===== src/rtl/mc_controller_if.sv =====
// Control bus between the multicycle controller and its datapath.
// master = controller side, slave = datapath side.
interface mc_controller_if;
  logic [5:0]  opcode;
  logic [5:0]  funct;
  logic        zero;
  logic        mem_ready;
  logic        ir_write;
  logic        pc_write;
  logic [1:0]  pc_sel;
  logic        reg_write;
  logic [1:0]  reg_wa_sel;
  logic [1:0]  reg_wd_sel;
  logic [2:0]  alu_op;
  logic        alu_src;
  logic        ext_op;
  logic        mem_req;
  logic        mem_we;
  logic        instr_done;
  logic [31:0] cycle_cnt;
  logic [31:0] instr_cnt;

  modport master (
    input  opcode, funct, zero, mem_ready,
    output ir_write, pc_write, pc_sel, reg_write, reg_wa_sel, reg_wd_sel,
           alu_op, alu_src, ext_op, mem_req, mem_we, instr_done,
           cycle_cnt, instr_cnt
  );

  modport slave (
    output opcode, funct, zero, mem_ready,
    input  ir_write, pc_write, pc_sel, reg_write, reg_wa_sel, reg_wd_sel,
           alu_op, alu_src, ext_op, mem_req, mem_we, instr_done,
           cycle_cnt, instr_cnt
  );
endinterface


===== src/rtl/mc_controller.sv =====
// Multicycle MIPS-subset controller: FETCH/DECODE/EXEC/MEM/WB sequencer
// driving datapath strobes combinationally from state and opcode/funct.
// Optional feature: define PERF_CNT_EN to enable cycle/instruction counters;
// otherwise both counter outputs are tied to zero.
module mc_controller (
  input logic            clk,
  input logic            reset,
  mc_controller_if.master ctrl
);

  typedef enum logic [2:0] {
    FETCH  = 3'd0,
    DECODE = 3'd1,
    EXEC   = 3'd2,
    MEM    = 3'd3,
    WB     = 3'd4
  } state_t;

  localparam logic [5:0] OP_RTYPE = 6'b000000;
  localparam logic [5:0] OP_J     = 6'b000010;
  localparam logic [5:0] OP_JAL   = 6'b000011;
  localparam logic [5:0] OP_BEQ   = 6'b000100;
  localparam logic [5:0] OP_ORI   = 6'b001101;
  localparam logic [5:0] OP_LUI   = 6'b001111;
  localparam logic [5:0] OP_LW    = 6'b100011;
  localparam logic [5:0] OP_SW    = 6'b101011;
  localparam logic [5:0] FN_ADDU  = 6'b100001;
  localparam logic [5:0] FN_SUBU  = 6'b100011;
  localparam logic [5:0] FN_JR    = 6'b001000;

  state_t state;
  state_t state_next;

  logic       is_addu, is_subu, is_jr, is_ori, is_lui;
  logic       is_lw, is_sw, is_beq, is_j, is_jal, is_exec;

  logic       ir_write, pc_write, reg_write, alu_src, ext_op;
  logic       mem_req, mem_we, instr_done;
  logic [1:0] pc_sel, reg_wa_sel, reg_wd_sel;
  logic [2:0] alu_op;

  // Instruction class decode from the latched opcode/funct
  always_comb begin
    is_addu = (ctrl.opcode == OP_RTYPE) && (ctrl.funct == FN_ADDU);
    is_subu = (ctrl.opcode == OP_RTYPE) && (ctrl.funct == FN_SUBU);
    is_jr   = (ctrl.opcode == OP_RTYPE) && (ctrl.funct == FN_JR);
    is_ori  = (ctrl.opcode == OP_ORI);
    is_lui  = (ctrl.opcode == OP_LUI);
    is_lw   = (ctrl.opcode == OP_LW);
    is_sw   = (ctrl.opcode == OP_SW);
    is_beq  = (ctrl.opcode == OP_BEQ);
    is_j    = (ctrl.opcode == OP_J);
    is_jal  = (ctrl.opcode == OP_JAL);
    is_exec = is_addu | is_subu | is_ori | is_lui | is_lw | is_sw | is_beq;
  end

  // State register with synchronous active-low reset
  always_ff @(posedge clk) begin
    if (!reset) state <= FETCH;
    else        state <= state_next;
  end

  // Next-state and output decode; everything is held at zero while in reset
  // so strobes (including a pending mem_req) drop in the reset cycle itself
  always_comb begin
    state_next = FETCH;
    ir_write   = 1'b0;
    pc_write   = 1'b0;
    pc_sel     = 2'b00;
    reg_write  = 1'b0;
    reg_wa_sel = 2'b00;
    reg_wd_sel = 2'b00;
    alu_op     = 3'b000;
    alu_src    = 1'b0;
    ext_op     = 1'b0;
    mem_req    = 1'b0;
    mem_we     = 1'b0;
    instr_done = 1'b0;
    if (reset) begin
      unique case (state)
        FETCH: begin
          ir_write   = 1'b1;
          pc_write   = 1'b1;
          state_next = DECODE;
        end
        DECODE: begin
          if (is_j || is_jal) begin
            pc_write   = 1'b1;
            pc_sel     = 2'b10;
            instr_done = 1'b1;
            if (is_jal) begin
              reg_write  = 1'b1;
              reg_wa_sel = 2'b10;
              reg_wd_sel = 2'b10;
            end
          end else if (is_jr) begin
            pc_write   = 1'b1;
            pc_sel     = 2'b11;
            instr_done = 1'b1;
          end else if (is_exec) begin
            state_next = EXEC;
          end else begin
            instr_done = 1'b1;
          end
        end
        EXEC: begin
          if (is_addu) begin
            state_next = WB;
          end else if (is_subu) begin
            alu_op     = 3'b001;
            state_next = WB;
          end else if (is_ori) begin
            alu_op     = 3'b010;
            alu_src    = 1'b1;
            state_next = WB;
          end else if (is_lui) begin
            alu_op     = 3'b011;
            alu_src    = 1'b1;
            state_next = WB;
          end else if (is_lw || is_sw) begin
            alu_src    = 1'b1;
            ext_op     = 1'b1;
            state_next = MEM;
          end else if (is_beq) begin
            alu_op     = 3'b001;
            ext_op     = 1'b1;
            instr_done = 1'b1;
            if (ctrl.zero) begin
              pc_write = 1'b1;
              pc_sel   = 2'b01;
            end
          end
        end
        MEM: begin
          mem_req = 1'b1;
          mem_we  = is_sw;
          alu_src = 1'b1;
          ext_op  = 1'b1;
          if (!ctrl.mem_ready) begin
            state_next = MEM;
          end else if (is_lw) begin
            state_next = WB;
          end else begin
            instr_done = 1'b1;
          end
        end
        WB: begin
          reg_write  = 1'b1;
          instr_done = 1'b1;
          if (is_ori || is_lui) begin
            reg_wa_sel = 2'b01;
          end else if (is_lw) begin
            reg_wa_sel = 2'b01;
            reg_wd_sel = 2'b01;
          end
        end
        default: state_next = FETCH;
      endcase
    end
  end

  assign ctrl.ir_write   = ir_write;
  assign ctrl.pc_write   = pc_write;
  assign ctrl.pc_sel     = pc_sel;
  assign ctrl.reg_write  = reg_write;
  assign ctrl.reg_wa_sel = reg_wa_sel;
  assign ctrl.reg_wd_sel = reg_wd_sel;
  assign ctrl.alu_op     = alu_op;
  assign ctrl.alu_src    = alu_src;
  assign ctrl.ext_op     = ext_op;
  assign ctrl.mem_req    = mem_req;
  assign ctrl.mem_we     = mem_we;
  assign ctrl.instr_done = instr_done;

`ifdef PERF_CNT_EN
  logic [31:0] cycle_cnt;
  logic [31:0] instr_cnt;

  // Free-running cycle counter and retired-instruction counter, both wrapping
  always_ff @(posedge clk) begin
    if (!reset) begin
      cycle_cnt <= '0;
      instr_cnt <= '0;
    end else begin
      cycle_cnt <= cycle_cnt + 32'd1;
      if (instr_done) instr_cnt <= instr_cnt + 32'd1;
    end
  end

  assign ctrl.cycle_cnt = cycle_cnt;
  assign ctrl.instr_cnt = instr_cnt;
`else
  assign ctrl.cycle_cnt = '0;
  assign ctrl.instr_cnt = '0;
`endif

endmodule


===== src/flat_wrapper.sv =====
// flat-port wrapper written by rule: the top's interface ports become plain ports
module mc_controller_flat 
  (clk, reset, ctrl_opcode, ctrl_funct, ctrl_zero, ctrl_mem_ready, ctrl_ir_write, ctrl_pc_write, ctrl_pc_sel, ctrl_reg_write, ctrl_reg_wa_sel, ctrl_reg_wd_sel, ctrl_alu_op, ctrl_alu_src, ctrl_ext_op, ctrl_mem_req, ctrl_mem_we, ctrl_instr_done, ctrl_cycle_cnt, ctrl_instr_cnt);
  mc_controller_if ctrl_i ();
  input logic clk;
  input logic reset;
  input wire logic [$bits(ctrl_i.opcode)-1:0] ctrl_opcode;
  input wire logic [$bits(ctrl_i.funct)-1:0] ctrl_funct;
  input wire logic [$bits(ctrl_i.zero)-1:0] ctrl_zero;
  input wire logic [$bits(ctrl_i.mem_ready)-1:0] ctrl_mem_ready;
  output wire logic [$bits(ctrl_i.ir_write)-1:0] ctrl_ir_write;
  output wire logic [$bits(ctrl_i.pc_write)-1:0] ctrl_pc_write;
  output wire logic [$bits(ctrl_i.pc_sel)-1:0] ctrl_pc_sel;
  output wire logic [$bits(ctrl_i.reg_write)-1:0] ctrl_reg_write;
  output wire logic [$bits(ctrl_i.reg_wa_sel)-1:0] ctrl_reg_wa_sel;
  output wire logic [$bits(ctrl_i.reg_wd_sel)-1:0] ctrl_reg_wd_sel;
  output wire logic [$bits(ctrl_i.alu_op)-1:0] ctrl_alu_op;
  output wire logic [$bits(ctrl_i.alu_src)-1:0] ctrl_alu_src;
  output wire logic [$bits(ctrl_i.ext_op)-1:0] ctrl_ext_op;
  output wire logic [$bits(ctrl_i.mem_req)-1:0] ctrl_mem_req;
  output wire logic [$bits(ctrl_i.mem_we)-1:0] ctrl_mem_we;
  output wire logic [$bits(ctrl_i.instr_done)-1:0] ctrl_instr_done;
  output wire logic [$bits(ctrl_i.cycle_cnt)-1:0] ctrl_cycle_cnt;
  output wire logic [$bits(ctrl_i.instr_cnt)-1:0] ctrl_instr_cnt;
  assign ctrl_i.opcode = ctrl_opcode;
  assign ctrl_i.funct = ctrl_funct;
  assign ctrl_i.zero = ctrl_zero;
  assign ctrl_i.mem_ready = ctrl_mem_ready;
  assign ctrl_ir_write = ctrl_i.ir_write;
  assign ctrl_pc_write = ctrl_i.pc_write;
  assign ctrl_pc_sel = ctrl_i.pc_sel;
  assign ctrl_reg_write = ctrl_i.reg_write;
  assign ctrl_reg_wa_sel = ctrl_i.reg_wa_sel;
  assign ctrl_reg_wd_sel = ctrl_i.reg_wd_sel;
  assign ctrl_alu_op = ctrl_i.alu_op;
  assign ctrl_alu_src = ctrl_i.alu_src;
  assign ctrl_ext_op = ctrl_i.ext_op;
  assign ctrl_mem_req = ctrl_i.mem_req;
  assign ctrl_mem_we = ctrl_i.mem_we;
  assign ctrl_instr_done = ctrl_i.instr_done;
  assign ctrl_cycle_cnt = ctrl_i.cycle_cnt;
  assign ctrl_instr_cnt = ctrl_i.instr_cnt;
  mc_controller u_core (.clk(clk), .reset(reset), .ctrl(ctrl_i));
endmodule

===== config.mk =====
export PLATFORM = asap7
export DESIGN_NAME = mc_controller_flat
export DESIGN_NICKNAME = d
export VERILOG_FILES = /design/src/rtl/mc_controller_if.sv /design/src/rtl/mc_controller.sv /design/src/flat_wrapper.sv
export SDC_FILE = /design/constraint.sdc
export NUM_CORES = 1
export LEC_CHECK = 0
export BUFFER_PORTS_ARGS = -buffer_cell BUFx2_ASAP7_75t_R
export CAP_MARGIN = 10
export CORE_ASPECT_RATIO = 0.8
export CORE_MARGIN = 0.5
export CORE_UTILIZATION = 35
export CORNER = WC
export CTS_BUF_LIST = BUFx8_ASAP7_75t_R
export DETAILED_ROUTE_END_ITERATION = 10
export MAX_ROUTING_LAYER = M5
export PLACE_DENSITY = 0.78
export SLEW_MARGIN = 20
export SYNTH_ARGS = -nofsm -noshare
export SYNTH_HDL_FRONTEND = slang
export SYNTH_SLANG_ARGS = --single-unit

===== constraint.sdc =====
# times in ps, capacitances in fF
create_clock -name clk -period 390 [get_ports clk]
set_clock_uncertainty 15 [all_clocks]
set_input_delay 39 -clock clk [delete_from_list [all_inputs] [get_ports clk]]
set_output_delay 39 -clock clk [all_outputs]
set_load 5 [all_outputs]

==> flow_summary_export.csv, run 1 <==
group,metric,value,unit
job,max_cap_viol_count,0,
placed_design,place.gp.congestion,0.570,
power_and_ir_drop,p_int,0.0350,mW
synthesis,yosysUniqueCellTypes,26,
critical_path,cp-start-kind,"flop",
clock_network,cts_sinks,3,
synthesis,synth_commonest_cells,"BUFx2, INVx1, AND3x1, AND4x1, NOR2x1",
synthesis,ys_seq_elements,3,
layout,largest-register,"u_core.state",
critical_path,max_stage_delay,90,ps
layout,diodes,0,
drt,drt_wl_total,276,um
critical_path,worstPathCellList,"BUFx3, AND4x1, AND4x1, OA21x2, BUFx6f",
die,die_area,49.8,um2
drt,dr.pass1.iters,2,
clock_network,cts_tree,"built",
power_and_ir_drop,switching_share,44.4,%
timing,rsz0062_at_grt,"true",
global_route,grt_max_degree,14,
synthesis,ys_seq_area_share,6.82,%
die,start_util,37.4,%
outcome,violations,"setup timing",
drt,m2Wirelength,102,um
power_and_ir_drop,leakage,232,nW
layout,area_growth_syn_to_layout,31.4,%
drt,drc,0,
power_and_ir_drop,combinationalPowerShare,48.2,%
global_route,grt_overflow,0,
die,die_h,6.42,um
global_route,grt_use_total,9.05,%
critical_path,path_class,"reg2out",
drt,dr_wl_m3,102,um
critical_path,worst-path-buf-inv,2,
timing,period_minus_slack,404,ps
die,die_w,7.77,um
power_and_ir_drop,peakVddDrop,1.05,mV
synthesis,syn-mean-instance-area,0.0861,um2
timing,tightest_slew,61.4,ps
clock_network,cts.clk_slew.worst_paths,13,ps
drt,wl_m4,31,um
clock_network,cts_buffer_depth,2,
layout,largest_reg_flops,3,
critical_path,path_max_fanout,7,
power_and_ir_drop,p_seq_share,12.1,%
clock_network,insertion_delay,57,ps
clock_network,htree_levels,1,
layout,drive_gt1_share,40.4,%
global_route,grt_pass1_wl,450,um
clock_network,root_buffer,"BUFx8",
die,ios,97,
die,core_area,34.4,um2
synthesis,synthTopCellsByArea,"BUFx2, AND3x1, DFFHQNx1",
timing,maxSlewViolCount,0,
timing,max_freq,2470,MHz
die,num_rows,19,
drt,route.vias.total,1158,
drt,topRoutingLayerUsed,"M5",
power_and_ir_drop,p_switching,0.0281,mW
power_and_ir_drop,p_clk_share,39.7,%
critical_path,cp.required,336,ps
power_and_ir_drop,power,0.0632,mW
timing,slew_headroom,80.8,%
synthesis,synth_most_common_cell,"BUFx2",
critical_path,worst_setup_path_end_kind,"output port",
drt,route.antenna.remaining_nets,0,
hold_path,hp-class,"in2reg",
critical_path,arrival,350,ps
drt,drt_first_iter_violations,10,
synthesis,synth_flop_cell,"DFFHQNx1",
placed_design,portBuffers,31,
clock_network,numCtsBuffers,3,
critical_path,cp_common_cell,"AND4x1",
synthesis,synth_area_leader_cell,"BUFx2",
placed_design,dp_hpwl,220,um
layout,largestRegisters,"u_core.state x3",
timing,setup_violations,5,
layout,final_net_count,215,
synthesis,synthArstFlopShare,0,%
drt,via_per_inst,4.91,
drt,detail_route.wl_per_cell,1.17,um
layout,fin_cells,236,
synthesis,synth_warnings,1,
synthesis,synth_top_area_share,39.2,%
timing,hold_viol,0,
critical_path,cpMaxStageDelayCell,"DFFHQNx1",
timing,fin_crit_sh,104,%
synthesis,synth_area,12.8,um2
critical_path,critical-path-top-delay-family,"simple AND/OR/NAND/NOR gates",
power_and_ir_drop,p_per_area,3750,mW/mm2
global_route,grt_pass1_vias,1180,
timing,setup_slack,-14.5,ps
synthesis,syn_inst,149,
placed_design,dp_cells,223,
outcome,outcome,"complete, but fails checks",
[power by group through the flow]
stage	registers (mW)	logic [mW]	clock network [mW]
global placement	0.00783	0.0277	0
floorplan	0.00790	0.0315	0
CTS	0.00764	0.0300	0.0254
global route	0.00766	0.0315	0.0258
finish	0.00765	0.0305	0.0251
detailed placement	0.00783	0.0277	0
[cell type report]
type                            count  area (um2)
Tie cell                           65        2.84
Inverter                           13       0.569
Clock inverter                      1      0.0437
Sequential cell                     3       0.875
Clock buffer                        3       0.525
Fill cell                         204        17.5
Timing Repair Buffer               53        4.74
Multi-Input combinational cell     60        6.15
Tap cell                           38        1.11
[metrics by stage]
| stage | hold WS, ps | TNS, ps | worst slack [ps] | util, % | instance area, um2 |
|---|---|---|---|---|---|
| final | 18.8 | -42.4 | -14.5 | 49.1 | 16.9 |
| after global routing | 23.6 | -104 | -21.4 | 49.1 | 16.9 |
| after CTS | 17.7 | -36.0 | -10.6 | 48.4 | 16.6 |
| after detailed placement | 78.9 | -133 | -32.3 | 42.4 | 14.6 |
| after global placement | 79.6 | -122 | -27.9 | 42.4 | 14.6 |
| after floorplan | 67.3 | 0 | 1.83 | - | 15.6 |
[path summary, 6_finish.rpt]
| kind | from | end | slack [ps] | depth (start not counted) |
|---|---|---|---|---|
| max | u_core.state[2] | ctrl_pc_sel[0] | -14 | 5 |
| min | reset | u_core.state[2] | 19 | 2 |
| max reg2reg | u_core.state[1] | u_core.state[1] | 86 | 5 |
| min reg2reg | u_core.state[2] | u_core.state[2] | 120 | 2 |
[cells by family after synthesis]
logic type | Yosys count | share of synthesized area (%)
buf+inv | 85 | 46.6
simple gates | 46 | 34.8
compound gates | 14 | 11.5
flops | 3 | 6.82
other cells | 1 | 0.341
[layout by cell type (no fill, tap or decap), drive strengths merged]
| master | instances |
|---|---|
| AO221 | 1 |
| NAND2 | 5 |
| NOR3 | 1 |
| BUF | 56 |
| OR5 | 2 |
| OR4 | 3 |
| AND2 | 5 |
| DFFHQN | 3 |
| AND4 | 7 |
| OA211 | 3 |
| AND5 | 2 |
| OAI21 | 1 |
| AND3 | 12 |
| TIELO | 65 |
| INV | 14 |
| OR2 | 2 |
| OR3 | 1 |
| NOR2 | 6 |
| AO21 | 4 |
| OA21 | 5 |
[per-layer routing]
metal	vias up	GRT usage, %
M1	458	-
M2	512	15.0
M3	130	11.2
M4	58	1.71
M5	0	6.95
M6	0	-
M7	-	-
[timing repair]
item	in CTS	in global routing
pin swaps	12	8
setup buffers	7	2
hold buffers	0	0
setup endpoints to repair	12	10
gates resized for setup	33	4
Note: power is estimated with default switching activity, not from simulation.
==> run 2, diff against run 1 <==
--- a/config.mk
+++ b/config.mk
@@ -5,6 +5,7 @@
 export SDC_FILE = /design/constraint.sdc
 export NUM_CORES = 1
 export LEC_CHECK = 0
+export ABC_AREA = 1
 export BUFFER_PORTS_ARGS = -buffer_cell BUFx2_ASAP7_75t_R
 export CAP_MARGIN = 10
 export CORE_ASPECT_RATIO = 0.8
@@ -14,7 +15,7 @@
 export CTS_BUF_LIST = BUFx8_ASAP7_75t_R
 export DETAILED_ROUTE_END_ITERATION = 10
 export MAX_ROUTING_LAYER = M5
-export PLACE_DENSITY = 0.78
+export PLACE_DENSITY = 0.74
 export SLEW_MARGIN = 20
 export SYNTH_ARGS = -nofsm -noshare
 export SYNTH_HDL_FRONTEND = slang
==> run 2 against run 1 <==
The run still ends with setup timing unresolved. Cell count is 11% higher. Combinational power is 6.9% higher. Via count is 7.3% higher. Critical path depth is 1 higher. Non-clock buffer count is 8 lower. Fmax is 1.3% lower. Total power is 3.3% higher. Register-to-register slack worse by 13 ps. Hold slack worse by 1.6 ps. Sequential share of layout area is 0.75 points lower. Critical path type unchanged. First-iteration DRC count is 40% higher.
==> flow_summary_export.csv, run 2 <==
group,metric,value,unit
outcome,outcome,"complete, but fails checks",
outcome,violations,"setup timing",
timing,max_freq,2440,MHz
power_and_ir_drop,p_seq_share,11.8,%
placed_design,placed_area,17.3,um2
layout,final_cell_mix,"TIELOx1, BUFx2, INVx1, NAND2x1, BUFx3",
synthesis,synth_most_common_cell,"BUFx2",
layout,drive_gt1_share,37.2,%
critical_path,path_max_fanout,4,
layout,largest-register,"u_core.state",
drt,via_per_inst,4.74,
placed_design,dp_hpwl,246,um
critical_path,worst_setup_path_end_kind,"output port",
drt,route.vias.total,1242,
critical_path,path_class,"reg2out",
global_route,grt_overflow,0,
power_and_ir_drop,leakage,248,nW
synthesis,synth_area_leader_cell,"BUFx2",
synthesis,syn-mean-instance-area,0.0920,um2
synthesis,synth_flop_cell,"DFFHQNx1",
layout,final_net_count,235,
synthesis,syn_inst,173,
global_route,grt_pass1_vias,1186,
synthesis,synth_commonest_cells,"BUFx2, INVx1, NAND2x1, NOR2x1, AOI21x1",
synthesis,synth_area,15.9,um2
critical_path,cp.required,336,ps
synthesis,synth_warnings,1,
die,start_util,36.0,%
drt,drc,0,
drt,drt_first_iter_violations,14,
timing,fin_crit_sh,105,%
synthesis,synthTopCellsByArea,"BUFx2, NAND2x1, AOI21x1",
timing,rsz0062_at_grt,"true",
global_route,grt_max_degree,9,
timing,setup_violations,9,
critical_path,cp-start-kind,"flop",
job,max_cap_viol_count,0,
drt,route.antenna.remaining_nets,0,
timing,tightest_slew,79.7,ps
synthesis,yosysUniqueCellTypes,28,
drt,dr.pass1.iters,2,
timing,period_minus_slack,410,ps
die,die_h,7.03,um
clock_network,root_buffer,"BUFx8",
layout,seq_area,0.875,um2
layout,diodes,0,
layout,area_growth_syn_to_layout,23.7,%
layout,largestRegisters,"u_core.state x3",
timing,maxSlewViolCount,0,
placed_design,portBuffers,31,
timing,slew_headroom,75.1,%
synthesis,ys_seq_elements,3,
hold_path,hp-class,"in2reg",
power_and_ir_drop,combinationalPowerShare,50.0,%
power_and_ir_drop,peakVddDrop,1.33,mV
drt,drt_wl_total,279,um
clock_network,numCtsBuffers,3,
placed_design,place.gp.congestion,0.561,
die,ios,97,
clock_network,cts_tree,"built",
layout,fillers,255,
timing,hold_viol,0,
synthesis,synthArstFlopShare,0,%
synthesis,ys_seq_area_share,5.49,%
critical_path,arrival,356,ps
layout,largest_reg_flops,3,
power_and_ir_drop,p_per_area,3320,mW/mm2
timing,setup_slack,-19.6,ps
power_and_ir_drop,p_clk_share,38.2,%
layout,design_area,19.7,um2
layout,layout_commonest_cell,"TIELOx1",
die,die_w,8.54,um
die,num_rows,22,
die,core_area,44.3,um2
layout,multi_input_area,9.14,um2
clock_network,cts.clk_slew.worst_paths,13,ps
global_route,grt_use_total,7.16,%
drt,detail_route.wl_per_cell,1.06,um
synthesis,synth_top_area_share,30.7,%
timing,finalSetupTns,-107,ps
power_and_ir_drop,p_int,0.0344,mW
power_and_ir_drop,p_switching,0.0307,mW
clock_network,cts_sinks,3,
power_and_ir_drop,switching_share,47.0,%
die,die_area,60.1,um2
clock_network,insertion_delay,57,ps
clock_network,cts_buffer_depth,2,
global_route,grt_pass1_wl,432,um
clock_network,htree_levels,1,
==> run 2: logic make-up (layout without fill, tap and decap cells) <==
group / count (synthesis) / count (layout) / synth area share [%]
AO/OA/AOI/OAI: 20 / 20 / 15.1
buffers and inverters: 93 / 74 / 39.5
flip-flops: 3 / 3 / 5.49
other: 1 / 65 / 0.275
AND/OR/NAND/NOR: 56 / 56 / 39.7
==> run 2: repair_timing <==
action | CTS | global route
resized for setup | 24 | 6
pin swaps | 7 | 3
hold buffers | 0 | 0
endpoints found under the setup margin | 12 | 13
setup buffers | 9 | 4
==> run 2: path summary, 6_finish.rpt <==
kind,endpoint,start,cells after the start,slack [ps]
worst min register to register,u_core.state[0],u_core.state[0],4,158
worst max-delay path,ctrl_instr_done,u_core.state[2],6,-20
worst max register to register,u_core.state[0],u_core.state[1],6,74
worst min-delay path,u_core.state[0],ctrl_mem_ready,4,17
==> run 2: critical path, cell delays in order, from the launching register on <==
cell and delay [ps]:
DFFHQNx1 96, BUFx3 41, AND3x4 42, AND2x4 30
AOI211x1 26, AOI21x1 23, BUFx3 40
==> run 2: final cells by class <==
class	instances	share of cell area, %
timing repair buffer	45	18.6
clock inverter	1	0.222
tap	44	6.51
sequential	3	4.44
clock buffer	3	2.66
inverter	25	6.74
multi-input combinational	76	46.4
tie	65	14.4
==> run 2: per-layer routing <==
layer / routed length [um] / share of wire (%) / up-vias / global-route usage (%)
M5: 26 / 9.3 / 0 / 3.66
M7: 0 / 0 / - / -
M2: 110 / 39 / 581 / 13.4
M1: - / - / 494 / -
M4: 31 / 11 / 54 / 1.29
M6: 0 / 0 / 0 / -
M3: 111 / 40 / 113 / 9.02
==> run 2: power by group through the flow <==
stage	Combinational [mW]	Clock, mW	Sequential (mW)
6_report	0.0326	0.0250	0.00771
5_1_grt	0.0337	0.0256	0.00774
4_1_cts	0.0316	0.0252	0.00771
3_5_place_dp	0.0306	0	0.00788
3_3_place_gp	0.0305	0	0.00787
2_1_floorplan	0.0353	0	0.00786
==> run 2: per-stage QoR <==
stage	util (%)	worst slack, ps	cells	total power, mW	hold slack (ps)
after floorplan	-	42.4	237	0.0432	48.6
after global placement	39.1	16.8	245	0.0384	76.8
after detailed placement	39.1	9.82	245	0.0385	78.3
after CTS	43.5	-19.1	258	0.0645	18.0
after global routing	44.5	-28.3	262	0.0670	22.8
final	44.5	-19.6	262	0.0653	17.2
==> run 3, diff against run 2 <==
--- a/config.mk
+++ b/config.mk
@@ -8,14 +8,16 @@
 export ABC_AREA = 1
 export BUFFER_PORTS_ARGS = -buffer_cell BUFx2_ASAP7_75t_R
 export CAP_MARGIN = 10
+export CELL_PAD_IN_SITES_DETAIL_PLACEMENT = 1
+export CELL_PAD_IN_SITES_GLOBAL_PLACEMENT = 2
 export CORE_ASPECT_RATIO = 0.8
 export CORE_MARGIN = 0.5
-export CORE_UTILIZATION = 35
+export CORE_UTILIZATION = 21
 export CORNER = WC
 export CTS_BUF_LIST = BUFx8_ASAP7_75t_R
 export DETAILED_ROUTE_END_ITERATION = 10
 export MAX_ROUTING_LAYER = M5
-export PLACE_DENSITY = 0.74
+export PLACE_DENSITY_LB_ADDON = 0.1
 export SLEW_MARGIN = 20
 export SYNTH_ARGS = -nofsm -noshare
 export SYNTH_HDL_FRONTEND = slang
==> constraint.sdc (replaced) <==
# times in ps, capacitances in fF
create_clock -name clk -period 385 [get_ports clk]
set_clock_uncertainty 15 [all_clocks]
set_input_delay 38.5 -clock clk [delete_from_list [all_inputs] [get_ports clk]]
set_output_delay 38.5 -clock clk [all_outputs]
set_load 5 [all_outputs]
==> run 3 against run 2 <==
The flow still finishes with violations (setup timing). Clock-buffer cell count stayed put. Sequential power increased by 1%. Utilization decreased by 18 points. Cell count rose by 3.1%. Hold slack lost 0.25 ps. Worst setup slack got worse by 9.7 ps. Non-clock buffer count shrank 4.
==> flow_summary_export.csv, run 3 (synthesis results as in run 2) <==
group,metric,value,unit
outcome,outcome,"complete, but fails checks",
outcome,violations,"setup timing",
timing,setup_slack,-29.3,ps
drt,via_per_inst,4.52,
clock_network,htree_levels,1,
drt,drc,0,
timing,hold_viol,0,
power_and_ir_drop,peakVddDrop,0.624,mV
die,die_h,8.79,um
drt,drt_wl_total,350,um
critical_path,worstPathCellList,"INVx2, AND3x4, INVx4, NOR2x2, AND2x4, AOI21x1, AOI21x1, BUFx3",
placed_design,placed_area,17.7,um2
timing,finalSetupTns,-175,ps
layout,largest-register,"u_core.state",
layout,final_cell_mix,"TIELOx1, BUFx2, INVx1, NAND2x1, BUFx3",
hold_path,hp-class,"in2reg",
layout,largest_reg_flops,3,
timing,rsz0062_at_grt,"true",
placed_design,dp_cells,258,
global_route,grt_pass1_wl,528,um
critical_path,rrSetupSlack,77,ps
critical_path,worst_setup_path_end_kind,"output port",
die,start_util,21.8,%
critical_path,cp.required,332,ps
critical_path,cp_common_cell,"AOI21x1",
global_route,m4_usage,1.32,%
die,ios,97,
critical_path,cp-start-kind,"flop",
timing,period_minus_slack,414,ps
clock_network,root_buffer,"BUFx8",
global_route,gr-max-usage-layer,"M2",
global_route,grt_pass1_vias,1241,
critical_path,path_max_fanout,3,
critical_path,arrival,361,ps
clock_network,cts_tree,"built",
critical_path,r2r_start,"u_core.state[2]",
job,max_cap_viol_count,0,
placed_design,portBuffers,31,
timing,fin_crit_sh,108,%
timing,tightest_slew,82.2,ps
placed_design,dp_hpwl,320,um
die,die_w,10.7,um
critical_path,timing.rr.end,"u_core.state[0]",
critical_path,worstSetupEndpoint,"ctrl_pc_write",
layout,largestRegisters,"u_core.state x3",
global_route,grt_overflow,0,
drt,detail_route.wl_per_cell,1.30,um
timing,slew_headroom,74.3,%
power_and_ir_drop,power,0.0658,mW
clock_network,numCtsBuffers,3,
power_and_ir_drop,p_per_area,3380,mW/mm2
critical_path,r2r.worst_path.cells,5,
clock_network,insertion_delay,57,ps
layout,area_growth_syn_to_layout,22.4,%
layout,design_area,19.5,um2
global_route,grt_max_degree,9,
critical_path,cpMaxStageDelayCell,"DFFHQNx1",
clock_network,cts_buffer_depth,2,
global_route,use_m3,7.34,%
drt,drt_first_iter_violations,22,
timing,max_freq,2410,MHz
die,num_rows,28,
clock_network,cts_hold_buffers,0,
power_and_ir_drop,leakage,236,nW
global_route,gr-usage-m2,9.96,%
layout,layout_commonest_cell,"TIELOx1",
clock_network,cts_sinks,3,
critical_path,cp-startpoint,"u_core.state[1]",
critical_path,path_class,"reg2out",
die,core_area,73.1,um2
timing,maxSlewViolCount,0,
placed_design,place.gp.congestion,0.520,
timing,setup_violations,14,
layout,diodes,0,
drt,route.vias.total,1221,
die,die_area,94.3,um2
layout,final_net_count,231,
critical_path,max_stage_delay,89,ps
placed_design,pre_cts_slack,4.56,ps
global_route,grt_use_total,5.69,%
drt,route.antenna.remaining_nets,0,
layout,drive_gt1_share,35.5,%
drt,dr.pass1.iters,2,
clock_network,cts.clk_slew.worst_paths,13,ps
layout,fin_cells,270,
[run 3: changes by cell type in the layout (fill, tap and decap cells not counted), sizes merged]
cell	previous run	this run
BUF	48	44
[run 3: worst max-delay path: cells and delay by family (launching register included)]
kind	cells	cell delay [ps]
flops	1	89
compound gates	2	34
buf+inv	3	76
simple gates	3	103
[run 3: power breakdown]
group          leakage, nW  switching [mW]  total, mW  internal, mW
clock network         10.3         0.00437     0.0253        0.0209
registers             8.00        0.000240    0.00781       0.00757
logic                  218          0.0265     0.0328       0.00605
total                  236          0.0311     0.0658        0.0345
[run 3: metal layers]
metal  vias up  wire length (um)
M6           0                 0
M1         486                 -
M2         577               145
M3         106               133
M5           0                36
M4          52                34
M7           -                 0
[run 3: repair_timing]
action	in CTS	in global routing
gates resized for setup	20	8
pin swaps	3	2
setup buffers	4	4
cloned	0	0
endpoints found under the setup margin	14	15
[run 3: worst min path at each step]
stage                         startpoint               to  slack [ps]  depth (start not counted)
after floorplan           ctrl_mem_ready  u_core.state[0]          48                          3
after global placement    ctrl_mem_ready  u_core.state[0]          79                          4
after detailed placement  ctrl_mem_ready  u_core.state[0]          78                          4
after CTS                 ctrl_mem_ready  u_core.state[0]          17                          4
after global routing      ctrl_mem_ready  u_core.state[0]          21                          4
final                     ctrl_mem_ready  u_core.state[0]          17                          4
[run 3: through the flow]
step | hold WS (ps) | util [%]
2_1_floorplan | 48.1 | -
3_3_place_gp | 78.8 | 24.3
3_5_place_dp | 78.4 | 24.3
4_1_cts | 17.1 | 26.1
5_1_grt | 20.6 | 26.7
6_report | 17.0 | 26.7
[run 3: layout make-up]
type	instances	area (um2)
clock inverter	1	0.0437
clock buffer	3	0.525
sequential	3	0.875
multi-input combinational	76	8.94
tie	65	2.84
inverter	25	1.31
fill	488	53.6
tap	56	1.63
timing repair buffer	41	3.32
